<file path="config.mk">
export PLATFORM = asap7
export DESIGN_NAME = issue_queue
export DESIGN_NICKNAME = d
export VERILOG_FILES = /design/src/rtl/issue_queue_pkg.sv /design/src/rtl/issue_picker.sv /design/src/rtl/issue_queue.sv
export SDC_FILE = /design/constraint.sdc
export NUM_CORES = 1
export LEC_CHECK = 0
export BUFFER_PORTS_ARGS = -buffer_cell BUFx4_ASAP7_75t_R
export CAP_MARGIN = 20
export CORE_ASPECT_RATIO = 0.7
export CORE_MARGIN = 2.5
export CORE_UTILIZATION = 35
export CORNER = TC
export DETAILED_ROUTE_END_ITERATION = 12
export GPL_TIMING_DRIVEN = 1
export PLACE_DENSITY = 0.52
export SETUP_SLACK_MARGIN = 30.0
export SLEW_MARGIN = 20
export SYNTH_ARGS = -nofsm -noshare
export SYNTH_HDL_FRONTEND = slang
export SYNTH_HIERARCHICAL = 1
export SYNTH_MINIMUM_KEEP_SIZE = 0
export SYNTH_SLANG_ARGS = --single-unit
</file>
<file path="constraint.sdc">
# times in ps, capacitances in fF
create_clock -name clk -period 423 [get_ports clk]
set_input_delay 42.3 -clock clk [delete_from_list [all_inputs] [get_ports clk]]
set_output_delay 42.3 -clock clk [all_outputs]
set_load 5 [all_outputs]
</file>
<file path="src/rtl/issue_queue_pkg.sv">
// Shared types for the issue queue: tag/ROB/payload widths, the queue entry
// record and the dispatch-time source-ready rule.
package issue_queue_pkg;

  localparam int unsigned PREG_W    = 6;
  localparam int unsigned ROB_W     = 5;
  localparam int unsigned PAYLOAD_W = 32;

  typedef struct packed {
    logic                 valid;
    logic [PREG_W-1:0]    rs1;
    logic                 rs1_rdy;
    logic [PREG_W-1:0]    rs2;
    logic                 rs2_rdy;
    logic [PREG_W-1:0]    rd;
    logic [ROB_W-1:0]     rob;
    logic [PAYLOAD_W-1:0] payload;
  } iq_entry_t;

  // Source is ready at dispatch if rename says so, it is x0, or the CDB
  // is broadcasting it in the same cycle.
  function automatic logic src_ready(input logic [PREG_W-1:0] tag,
                                     input logic              rdy,
                                     input logic              cdb_valid,
                                     input logic [PREG_W-1:0] cdb_tag);
    return rdy | (tag == '0) | (cdb_valid & (cdb_tag == tag));
  endfunction

endpackage

</file>
<file path="src/rtl/issue_picker.sv">
// Lowest-index one-hot picker.
//   req     : request bits, one per queue entry
//   grant_c : one-hot grant of the lowest set request (zero if none)
//   any_c   : at least one request is set
module issue_picker #(
  parameter int unsigned N = 3
) (
  input  logic [N-1:0] req,
  output logic [N-1:0] grant_c,
  output logic         any_c
);

  // First set bit wins; any_c doubles as the "already granted" flag.
  always_comb begin
    grant_c = '0;
    any_c   = 1'b0;
    for (int i = 0; i < N; i++) begin
      if (req[i] && !any_c) begin
        grant_c[i] = 1'b1;
        any_c      = 1'b1;
      end
    end
  end

endmodule

</file>
<file path="src/rtl/issue_queue.sv">
// Issue-queue storage and select stage.
//   clk, rst           : clock, synchronous active-high reset
//   flush              : drop all entries and the issue slot
//   disp_*             : one dispatch per cycle into alloc_addr (from free-slot finder)
//   queue_full         : dispatch ignored while high
//   cdb_valid, cdb_tag : wakeup broadcast
//   valid_vect         : registered occupancy vector for the finder
//   iss_* / iss_ready  : registered issue slot with valid/ready handshake
module issue_queue
  import issue_queue_pkg::*;
#(
  parameter  int unsigned QUEUE_DEPTH = 3,
  localparam int unsigned IDX_W       = $clog2(QUEUE_DEPTH)
) (
  input  logic                   clk,
  input  logic                   rst,
  input  logic                   flush,
  input  logic                   disp_valid,
  input  logic [IDX_W-1:0]       alloc_addr,
  input  logic                   queue_full,
  input  logic [PREG_W-1:0]      disp_rs1,
  input  logic                   disp_rs1_rdy,
  input  logic [PREG_W-1:0]      disp_rs2,
  input  logic                   disp_rs2_rdy,
  input  logic [PREG_W-1:0]      disp_rd,
  input  logic [ROB_W-1:0]       disp_rob,
  input  logic [PAYLOAD_W-1:0]   disp_payload,
  input  logic                   cdb_valid,
  input  logic [PREG_W-1:0]      cdb_tag,
  output logic [QUEUE_DEPTH-1:0] valid_vect,
  output logic                   iss_valid,
  input  logic                   iss_ready,
  output logic [PREG_W-1:0]      iss_rs1,
  output logic [PREG_W-1:0]      iss_rs2,
  output logic [PREG_W-1:0]      iss_rd,
  output logic [ROB_W-1:0]       iss_rob,
  output logic [PAYLOAD_W-1:0]   iss_payload
);

  iq_entry_t              entries [QUEUE_DEPTH];
  logic [QUEUE_DEPTH-1:0] entry_valid_c;
  logic [QUEUE_DEPTH-1:0] cand_c;
  logic [QUEUE_DEPTH-1:0] grant_c;
  logic [QUEUE_DEPTH-1:0] valid_next_c;
  logic                   any_cand_c;
  logic [IDX_W-1:0]       pick_idx_c;
  logic                   slot_free_c;
  logic                   addr_in_range_c;
  logic                   disp_req_c;
  logic                   disp_write_c;
  logic                   disp_illegal_c;
  iq_entry_t              disp_entry_c;

  // Candidates use registered ready bits only; no same-cycle wakeup bypass.
  always_comb begin
    entry_valid_c = '0;
    cand_c        = '0;
    for (int i = 0; i < QUEUE_DEPTH; i++) begin
      entry_valid_c[i] = entries[i].valid;
      cand_c[i]        = entries[i].valid & entries[i].rs1_rdy & entries[i].rs2_rdy;
    end
  end

  issue_picker #(.N(QUEUE_DEPTH)) u_picker (
    .req     (cand_c),
    .grant_c (grant_c),
    .any_c   (any_cand_c)
  );

  // One-hot grant to index for the issue-slot data mux.
  always_comb begin
    pick_idx_c = '0;
    for (int i = 0; i < QUEUE_DEPTH; i++) begin
      if (grant_c[i]) pick_idx_c = IDX_W'(i);
    end
  end

  assign slot_free_c     = !iss_valid || iss_ready;
  assign addr_in_range_c = 32'(alloc_addr) < QUEUE_DEPTH;
  assign disp_req_c      = disp_valid && !queue_full && addr_in_range_c;
  assign disp_write_c    = disp_req_c && !entry_valid_c[alloc_addr];
  assign disp_illegal_c  = disp_req_c && entry_valid_c[alloc_addr];

  // Dispatch record with the CDB bypass folded into the ready bits.
  always_comb begin
    disp_entry_c         = '0;
    disp_entry_c.valid   = 1'b1;
    disp_entry_c.rs1     = disp_rs1;
    disp_entry_c.rs1_rdy = src_ready(disp_rs1, disp_rs1_rdy, cdb_valid, cdb_tag);
    disp_entry_c.rs2     = disp_rs2;
    disp_entry_c.rs2_rdy = src_ready(disp_rs2, disp_rs2_rdy, cdb_valid, cdb_tag);
    disp_entry_c.rd      = disp_rd;
    disp_entry_c.rob     = disp_rob;
    disp_entry_c.payload = disp_payload;
  end

  // Entry occupancy after this edge: picked entry freed, dispatched entry set.
  always_comb begin
    valid_next_c = entry_valid_c;
    if (slot_free_c) valid_next_c = valid_next_c & ~grant_c;
    for (int i = 0; i < QUEUE_DEPTH; i++) begin
      if (disp_write_c && (alloc_addr == IDX_W'(i))) valid_next_c[i] = 1'b1;
    end
  end

  // Entry array, issue slot and occupancy vector. valid_vect sets with the
  // dispatch but clears one cycle after the free, so the finder can never
  // re-hand out a slot in the cycle it is released.
  always_ff @(posedge clk) begin
    if (rst || flush) begin
      for (int i = 0; i < QUEUE_DEPTH; i++) entries[i].valid <= 1'b0;
      valid_vect <= '0;
      iss_valid  <= 1'b0;
    end else begin
      for (int i = 0; i < QUEUE_DEPTH; i++) begin
        if (entries[i].valid && cdb_valid) begin
          if (entries[i].rs1 == cdb_tag) entries[i].rs1_rdy <= 1'b1;
          if (entries[i].rs2 == cdb_tag) entries[i].rs2_rdy <= 1'b1;
        end
        if (disp_write_c && (alloc_addr == IDX_W'(i))) entries[i] <= disp_entry_c;
        entries[i].valid <= valid_next_c[i];
      end
      if (slot_free_c) begin
        iss_valid   <= any_cand_c;
        iss_rs1     <= entries[pick_idx_c].rs1;
        iss_rs2     <= entries[pick_idx_c].rs2;
        iss_rd      <= entries[pick_idx_c].rd;
        iss_rob     <= entries[pick_idx_c].rob;
        iss_payload <= entries[pick_idx_c].payload;
      end
      valid_vect <= entry_valid_c | valid_next_c;
    end
  end

  // The finder must never allocate an occupied slot.
  a_no_overwrite : assert property (@(posedge clk) disable iff (rst) !disp_illegal_c);

endmodule

</file>
== Yosys cells after proc, flatten, opt, wreduce, memory -nomap -nowiden ==
Memories as Yosys holds them, arrays and structs flattened. A register that Yosys moved wholly into a read port is not among the register bits.
Cells that the tools add are included.

* Bitwise operators: 28
* Reductions and logical operators: 22
* $lt $le $gt $ge: 2
* Muxes and demuxes: 61
* Equality and inequality tests: 10

{| class="wikitable"
|+ Operators with widths
! cell !! count
|-
| 1-bit 2-to-1 mux || 58
|-
| 6-bit == test || 8
|-
| 1-bit OR || 16
|-
| 6-bit logical NOT || 2
|-
| 1-bit logical AND || 11
|-
| 1-bit AND || 8
|-
| 1-bit logical NOT || 5
|-
| 3-bit AND || 1
|-
| 2-bit by 3-bit less-than comparator with 1-bit output, second input constant || 1
|-
| 3-bit 2-to-1 mux || 1
|-
| 3-bit inverter || 1
|-
| 3-bit OR || 1
|-
| 1-bit binary-select mux with 2-bit select || 1
|-
| 2-bit by 1-bit == test with 1-bit output, second input constant || 1
|-
| 2-bit == test, second input constant || 1
|-
| 2-bit logical NOT || 1
|-
| 1-bit logical OR || 2
|-
| 2-bit less-than comparator, second input constant || 1
|-
| 2-bit 2-to-1 mux || 1
|-
| 2-bit AND reduction || 1
|-
| 1-bit inverter || 1
|}

* Register bits: 4
* Word-level logic and storage cells: 126
* Output and inout port bits: 59
* Memories kept: 1
* Input port bits: 72
* RAM bits: 174

{| class="wikitable"
|+ Memories
! memory !! words !! bits a word !! read ports !! clocked after memory_dff !! write ports !! line !! text
|-
| entries || 3 || 58 || 4 || 1 || 3 || issue_queue.sv:40 || <nowiki>iq_entry_t entries [QUEUE_DEPTH];</nowiki>
|}

== Logic depth before layout (Yosys ltp) ==
Gate-level depths: netlist (run 1).
An unclocked memory read counts as a cell.

* Word-level depth: 15
* Gate-level depth with buffers: 11
* Mapped depth without buffers: 9

== Cells and area by module ==
The synthesis (run 1) kept the hierarchy.

{| class="wikitable"
|+ By module, submodules not included
! module !! area each (µm²) !! cells each !! seq. area each (µm²) !! instances
|-
| issue_queue || 149.503 || 1107 || 67.943 || 1
|-
| issue_picker || 0.452 || 6 || 0.000 || 1
|}

== Worst setup path before layout (run 1) ==
No wires, ideal clock.

* Path kind: reg-to-reg
* From: memory entries[0][57] (netlist bit)
* To: register iss_rs1[4], read port of entries
* Setup time: 21.2 ps
* Clock period less this slack: 321.8 ps
* Data arrival time: 300.7 ps
* Path buffers: 2
* Data required time: 401.8 ps
* Slack: 101.2 ps
* Stages on the path, launching flop included: 12
* Cells stage by stage: DFFHQNx1 OR3x1 INVx1 INVx2 AND2x2 BUFx3 BUFx2 AND2x2 AO21x1 OR2x2 OA211x2 AOI21x1

{| class="wikitable"
|+ RTL lines
! element !! line !! text
|-
| start: declaration || issue_queue.sv:40 ||
|-
| end: declaration || issue_queue.sv:33 || <nowiki>output logic [PREG_W-1:0] iss_rs1,</nowiki>
|}

==> impl_metrics.json, run 1 <==
{
  "htree_levels": 1,
  "cts_tree": "done",
  "clock.fmax_mhz": 2867,
  "peakVddDrop_mv": 3.885,
  "fin_crit_ps": 348.8,
  "drive_gt1_share_pct": 40.57,
  "viasPerCell": 6.968,
  "critPathKind": "register to register",
  "dieArea_um2": 663.7,
  "crit_fanout": 21,
  "dr_wl_m4_um": 213,
  "die_x_um": 29.74,
  "cap_violations": 0,
  "core_um2": 419.8,
  "wl_per_cell_um": 2.495,
  "track_usage_pct": 6.181,
  "grt_max_degree": 81,
  "clk_path_buf_depth": 3,
  "p_leak_nw": 160.3,
  "synth_comb_area_leader": "compound AO/OA/AOI/OAI gates",
  "setup_viol": 0,
  "clock_skew_ps": 7.239,
  "critPathCaptureType": "register",
  "initialDrtViolationCount": 200,
  "multiInputGateArea_um2": 71.65,
  "cts_root_buffer": "BUFx8",
  "row_count": 63,
  "slew_violations": 0,
  "syn-cell-area_um2": 150.0,
  "detail-route-antenna-nets": 0,
  "die_y_um": 22.32,
  "status": "completed",
  "wl_m2_mm": 1.652,
  "vias": 9706,
  "drc": 0,
  "synth_warnings": 34,
  "synthSimpleGateAreaFrac_pct": 19.44,
  "critPathArrivalTime_ps": 413,
  "setup_ws_ps": 74.19,
  "dpl.hpwl_mm": 2.291,
  "rrSetupSlack_ps": 74,
  "drt_pre_antenna_iters": 4,
  "final_util_pct": 41.11,
  "globalplace.congestion": 0.5312,
  "synth_compound_area_share_pct": 23.18,
  "io_pins": 131,
  "postSynthCellCount": 1113,
  "cts_setup_buffers": 0,
  "antenna_cells": 0,
  "ys_ff_latch": 233,
  "yosys.area_share.adder_pct": 0,
  "seq_area_frac_synth_pct": 45.31,
  "ctsResizeCount": 0,
  "synth_area_leaders": "DFFHQNx1, AO21x1, NOR2x1",
  "required_ps": 487,
  "cts_made_buffers": 14,
  "wl_m3_mm": 1.445,
  "hold_viol": 0,
  "worst_slew_pin_slew_ps": 190.3,
  "nets": 1333,
  "hp-class": "primary input to register",
  "nFillCells": 2066,
  "seq_area_um2": 67.94,
  "syn_to_final_growth_pct": 15.09,
  "drt-total-wl_mm": 3.475,
  "clkLatencyLatePin_ps": 82,
  "grt_pass1_vias": 9104,
  "grt.overflow.total": 0,
  "place_ws_ps": 79.66,
  "synth_top_area_share_pct": 45.31,
  "synth_top_area_cell": "DFFHQNx1",
  "syn_avg_cell_area_um2": 0.1347,
  "critPathLaunchType": "register",
  "synth_xor_area_share_pct": 5.163,
  "clkSlewWorstSetupHoldPaths_ps": 16,
  "topRoutingLayerUsed": "M5",
  "portBuffers": 130,
  "rsz0062_at_grt": "no",
  "powerDensity_nw_per_um2": 11780,
  "setup_tns_ps": 0,
  "grt_first_pass_wirelength_mm": 5.277,
  "synthDistinctLibCells": 29,
  "post-route-period-util_pct": 82.46,
  "relSlewSlack_pct": 40.52,
  "clock-sinks": 233,
  "start_util_pct": 35.72,
  "syn-num-nets": 1185
}
[final cells by class]
class | count | area share (%)
Clock buffer | 20 | 3.295
Clock inverter | 2 | 0.1014
Inverter | 80 | 2.053
Multi-Input combinational cell | 722 | 41.51
Sequential cell | 233 | 39.37
Tap cell | 126 | 2.129
Timing Repair Buffer | 210 | 11.54
[cells in the mapped netlist]
cell type and n:
OR2x2 59, BUFx2 50, AND5x1 6, BUFx6f 5, BUFx3 17, AO32x1 1
DFFHQNx1 233, NAND3x1 1, INVx1 79, OR4x1 7, OA211x2 57, AND3x2 1
BUFx12f 2, NOR2x1 112, INVx2 1, AOI21x1 61, NOR3x1 1, XNOR2x1 3
OR5x1 5, AND4x1 3, NAND2x1 60, AO21x1 171, BUFx4f 4, OA21x2 58
AND3x1 2, XNOR2x2 21, XOR2x2 24, OR3x1 10, AND2x2 59
[routing by layer]
layer / track usage, % / vias to the layer above
M5: 1.759 / 0
M1: - / 3952
M2: 15.65 / 5320
M7: 0 / -
M3: 10.90 / 333
M4: 1.938 / 101
M6: 0 / 0
[cells in the final DEF (no fill, tap or decap), drive strengths merged, types with 58 or more instances in the layout]
cell type	netlist	routed
AND2	59	59
AO21	171	171
AOI21	61	61
BUF	78	230
DFFHQN	233	233
INV	80	82
NAND2	60	60
NOR2	112	112
OA21	58	58
OR2	59	59
[critical path, cell delays in order, from the launching register on]
cell	delay (ps)
DFFHQNx1	61
OR3x1	36
INVx1	16
AND2x2	28
INVx2	38
BUFx6f	44
AO21x1	26
OR2x2	22
OA211x2	38
AOI21x1	13
[power breakdown]
part | internal (W) | leakage, nW | switching, W | total [W]
combinational | 0.000308 | 98.7 | 0.000205 | 0.000513
clock | 0.000287 | 9.07 | 0.000230 | 0.000517
sequential | 0.000893 | 52.5 | 0.000109 | 0.00100
[stage by stage]
step | hold slack [ps] | power, W | instances | area, um^2
global route | 0.1750 | 0.002097 | 1393 | 172.6
detailed placement | 52.96 | 0.001532 | 1311 | 162.3
CTS | 0.3499 | 0.002050 | 1392 | 172.5
floorplan | 50.50 | 0.001412 | 1113 | 150.0
finish | 5.294 | 0.002033 | 1393 | 172.6
global placement | 52.69 | 0.001532 | 1311 | 162.3
[sequential cells by signal, summed over array words and instances (netlist names)]
name,count
iss_rs1,6
iss_rd,6
iss_rob,5
entries,174
valid_vect,3
iss_rs2,6
iss_valid,1
iss_payload,32
[path summary, 6_finish.rpt]
check                                                from                         to  cells after the start
worst min-delay path                                flush  entries[1][57]$_SDFF_PN0_                      3
worst min register to register        iss_rd[5]$_DFFE_PP_        iss_rd[5]$_DFFE_PP_                      1
worst max-delay path            entries[1][57]$_SDFF_PN0_  iss_payload[25]$_DFFE_PP_                      9
worst max register to register  entries[1][57]$_SDFF_PN0_  iss_payload[25]$_DFFE_PP_                      9
[cell families (layout without fill, tap and decap cells)]
logic type	after synthesis	count (layout)
XOR/XNOR	48	48
AO/OA/AOI/OAI	348	348
buffers and inverters	158	312
flip-flops	233	233
AND/OR/NAND/NOR	326	326
[repair_timing]
item / in CTS / in global routing
hold buffers: 59 / 1
hold endpoints to repair: 167 / 1
endpoints found under the setup margin: 0 / 0
Power figures use the tool's default switching activity.
==> run 2, diff against run 1 <==
--- a/config.mk
+++ b/config.mk
@@ -13,7 +13,7 @@
 export CORNER = TC
 export DETAILED_ROUTE_END_ITERATION = 12
 export GPL_TIMING_DRIVEN = 1
-export PLACE_DENSITY = 0.52
+export PLACE_DENSITY = 0.54
 export SETUP_SLACK_MARGIN = 30.0
 export SLEW_MARGIN = 20
 export SYNTH_ARGS = -nofsm -noshare
==> constraint.sdc (replaced) <==
# times in ps, capacitances in fF
create_clock -name clk -period 315 [get_ports clk]
set_input_delay 31.5 -clock clk [delete_from_list [all_inputs] [get_ports clk]]
set_output_delay 31.5 -clock clk [all_outputs]
set_load 5 [all_outputs]
==> run 2 against run 1 <==
  * Cell area rose by 6.8%
  * First-iteration DRC count grew 12%
  * Setup slack worse by 67 ps
  * Final cell count grew 7.1%
  * Global-route usage rose by 0.072 points
  * Sequential share of layout area is 2.5 points lower
  * Routed wire length increased by 2.7%
  * Die area did not move
  * Via count increased by 5.2%
  * Hold slack worse by 0.099 ps
  * Clock-buffer cell count is 2 higher
  * Critical path depth increased by 1
==> impl_metrics.json, run 2 (synthesis results as in run 1) <==
{
  "hp-class": "primary input to register",
  "nFillCells": 2138,
  "die_y_um": 22.32,
  "critPathArrivalTime_ps": 375,
  "initialDrtViolationCount": 223,
  "placed_area_um2": 165.0,
  "wl_per_cell_um": 2.391,
  "clkSlewWorstSetupHoldPaths_ps": 18,
  "syn_to_final_growth_pct": 22.94,
  "largest_reg_flops": 174,
  "setup_viol": 0,
  "grt_pass1_vias": 9632,
  "relSlewSlack_pct": 62.47,
  "hp-start": "iss_ready",
  "drt_pre_antenna_iters": 3,
  "drt-total-wl_mm": 3.568,
  "grt_max_degree": 50,
  "hold_viol": 0,
  "cts_root_buffer": "BUFx8",
  "die_x_um": 29.74,
  "regMostFlops": "entries",
  "hold_depth": 4,
  "status": "completed",
  "slew_violations": 0,
  "clock_skew_ps": 12.01,
  "viasPerCell": 6.840,
  "peakVddDrop_mv": 5.877,
  "fin_area_um2": 184.4,
  "rsz0062_at_grt": "yes",
  "post-route-period-util_pct": 97.71,
  "crit_fanout": 8,
  "slowest_delay_ps": 55,
  "antenna_cells": 0,
  "nets": 1429,
  "r2r_cells": 10,
  "layout_common_cells": "DFFHQNx1, AO21x1, BUFx4",
  "drc": 0,
  "clock.fmax_mhz": 3249,
  "core_um2": 419.8,
  "vias": 10210,
  "clock-sinks": 233,
  "critPathLaunchType": "register",
  "htree_levels": 1,
  "critPathKind": "register to register",
  "cts_tree": "done",
  "drive_gt1_share_pct": 45.24,
  "clk_path_buf_depth": 3,
  "layout_commonest_cell": "DFFHQNx1",
  "portBuffers": 130,
  "globalplace.congestion": 0.5401,
  "cp_slowest_cell": "DFFHQNx1",
  "p_leak_nw": 183.0,
  "holdPathEnd": "iss_valid$_SDFFE_PP0P_",
  "powerDensity_nw_per_um2": 14890,
  "row_count": 63,
  "fin_crit_ps": 307.8,
  "final_util_pct": 43.92,
  "track_usage_pct": 6.253,
  "cts_made_buffers": 15,
  "detail-route-antenna-nets": 0,
  "rrSetupSlack_ps": 7,
  "r2r_end": "iss_payload[24]$_DFFE_PP_",
  "dpl.hpwl_mm": 2.404,
  "io_pins": 131,
  "cap_violations": 0,
  "crit_chain": "OR3x1 -> INVx2 -> INVx3 -> AND2x6 -> BUFx6f -> AND2x2 -> AO21x1 -> OR2x2 -> OA211x2 -> AOI21x1",
  "reg_top3": "entries x174, iss_payload x32",
  "critPathCaptureType": "register",
  "start_util_pct": 35.72,
  "required_ps": 382,
  "clkLatencyLatePin_ps": 89,
  "grt_first_pass_wirelength_mm": 5.405,
  "dieArea_um2": 663.7,
  "r2r-start": "entries[0][50]$_DFFE_PP_",
  "worst_slew_pin_slew_ps": 120.1,
  "grt.overflow.total": 0
}
run 2: cell types whose count changed in the layout (fill, tap and decap cells not counted), sizes merged:
| cell | previous run | this run |
|---|---|---|
| INV | 82 | 83 |
| BUF | 230 | 326 |
| CKINVDC | 0 | 1 |
| AND2 | 59 | 60 |
run 2: area by class of cell:
cell class	instances	area [um^2]	area share [%]
Sequential cell	233	67.94	36.86
Tap cell	126	3.674	1.993
Multi-Input combinational cell	723	73.54	39.89
Inverter	80	3.630	1.969
Clock buffer	22	5.278	2.863
Clock inverter	4	0.6998	0.3796
Timing Repair Buffer	304	29.58	16.05
run 2: metal layers:
layer / up-vias / part of all wire (%) / GRT usage (%) / routed length, um
M5: 4 / 4.9 / 1.943 / 176
M4: 120 / 6.6 / 1.904 / 234
M7: - / 0 / 0 / 0
M6: 0 / 0 / 0 / 0
M1: 4147 / - / - / -
M3: 379 / 43 / 11.52 / 1541
M2: 5556 / 45 / 15.18 / 1615
run 2: through the flow:
| step | total power [W] | worst slack [ps] | setup TNS, ps | cells | hold WS, ps |
|---|---|---|---|---|---|
| after floorplan | 0.001896 | 15.05 | 0 | 1113 | 39.70 |
| after global placement | 0.002059 | 8.363 | 0 | 1331 | 52.65 |
| after detailed placement | 0.002060 | 8.663 | 0 | 1331 | 52.84 |
| after CTS | 0.002759 | 10.91 | 0 | 1479 | 1.085 |
| after global routing | 0.002831 | -0.1215 | -0.1215 | 1492 | 2.887 |
| final | 0.002746 | 7.215 | 0 | 1492 | 5.195 |
run 2: what timing repair did:
| item | CTS | global route |
|---|---|---|
| hold buffers | 118 | 1 |
| endpoints found under the setup margin | 57 | 149 |
| cloned | 3 | 5 |
| setup buffers | 1 | 7 |
| pin swaps | 5 | 17 |
| endpoints found under the hold margin | 169 | 1 |
| gates resized for setup | 15 | 47 |
run 2: worst max-delay path, delay by kind of cell, from the launching register on:
family | cells | cell delay [ps]
AO/OA/AOI/OAI | 3 | 70
buffers and inverters | 3 | 50
flip-flops | 1 | 55
AND/OR/NAND/NOR | 4 | 107
run 2: power breakdown:
group          leakage [nW]  switching, W  internal, W  total, W
Sequential             52.5      0.000155      0.00120   0.00135
Combinational           122      0.000277     0.000428  0.000706
Clock                  8.71      0.000330     0.000355  0.000685
run 2: worst max path at each step:
stage	start	end	slack, ps
floorplan	entries[1][57]$_SDFF_PN0_	iss_rs1[3]$_DFFE_PP_	15
global placement	entries[0][50]$_DFFE_PP_	iss_payload[24]$_DFFE_PP_	8
detailed placement	entries[0][50]$_DFFE_PP_	iss_payload[24]$_DFFE_PP_	9
CTS	entries[0][50]$_DFFE_PP_	iss_payload[0]$_DFFE_PP_	11
global route	entries[0][50]$_DFFE_PP_	iss_rd[2]$_DFFE_PP_	-0.1
finish	entries[0][50]$_DFFE_PP_	iss_payload[24]$_DFFE_PP_	7
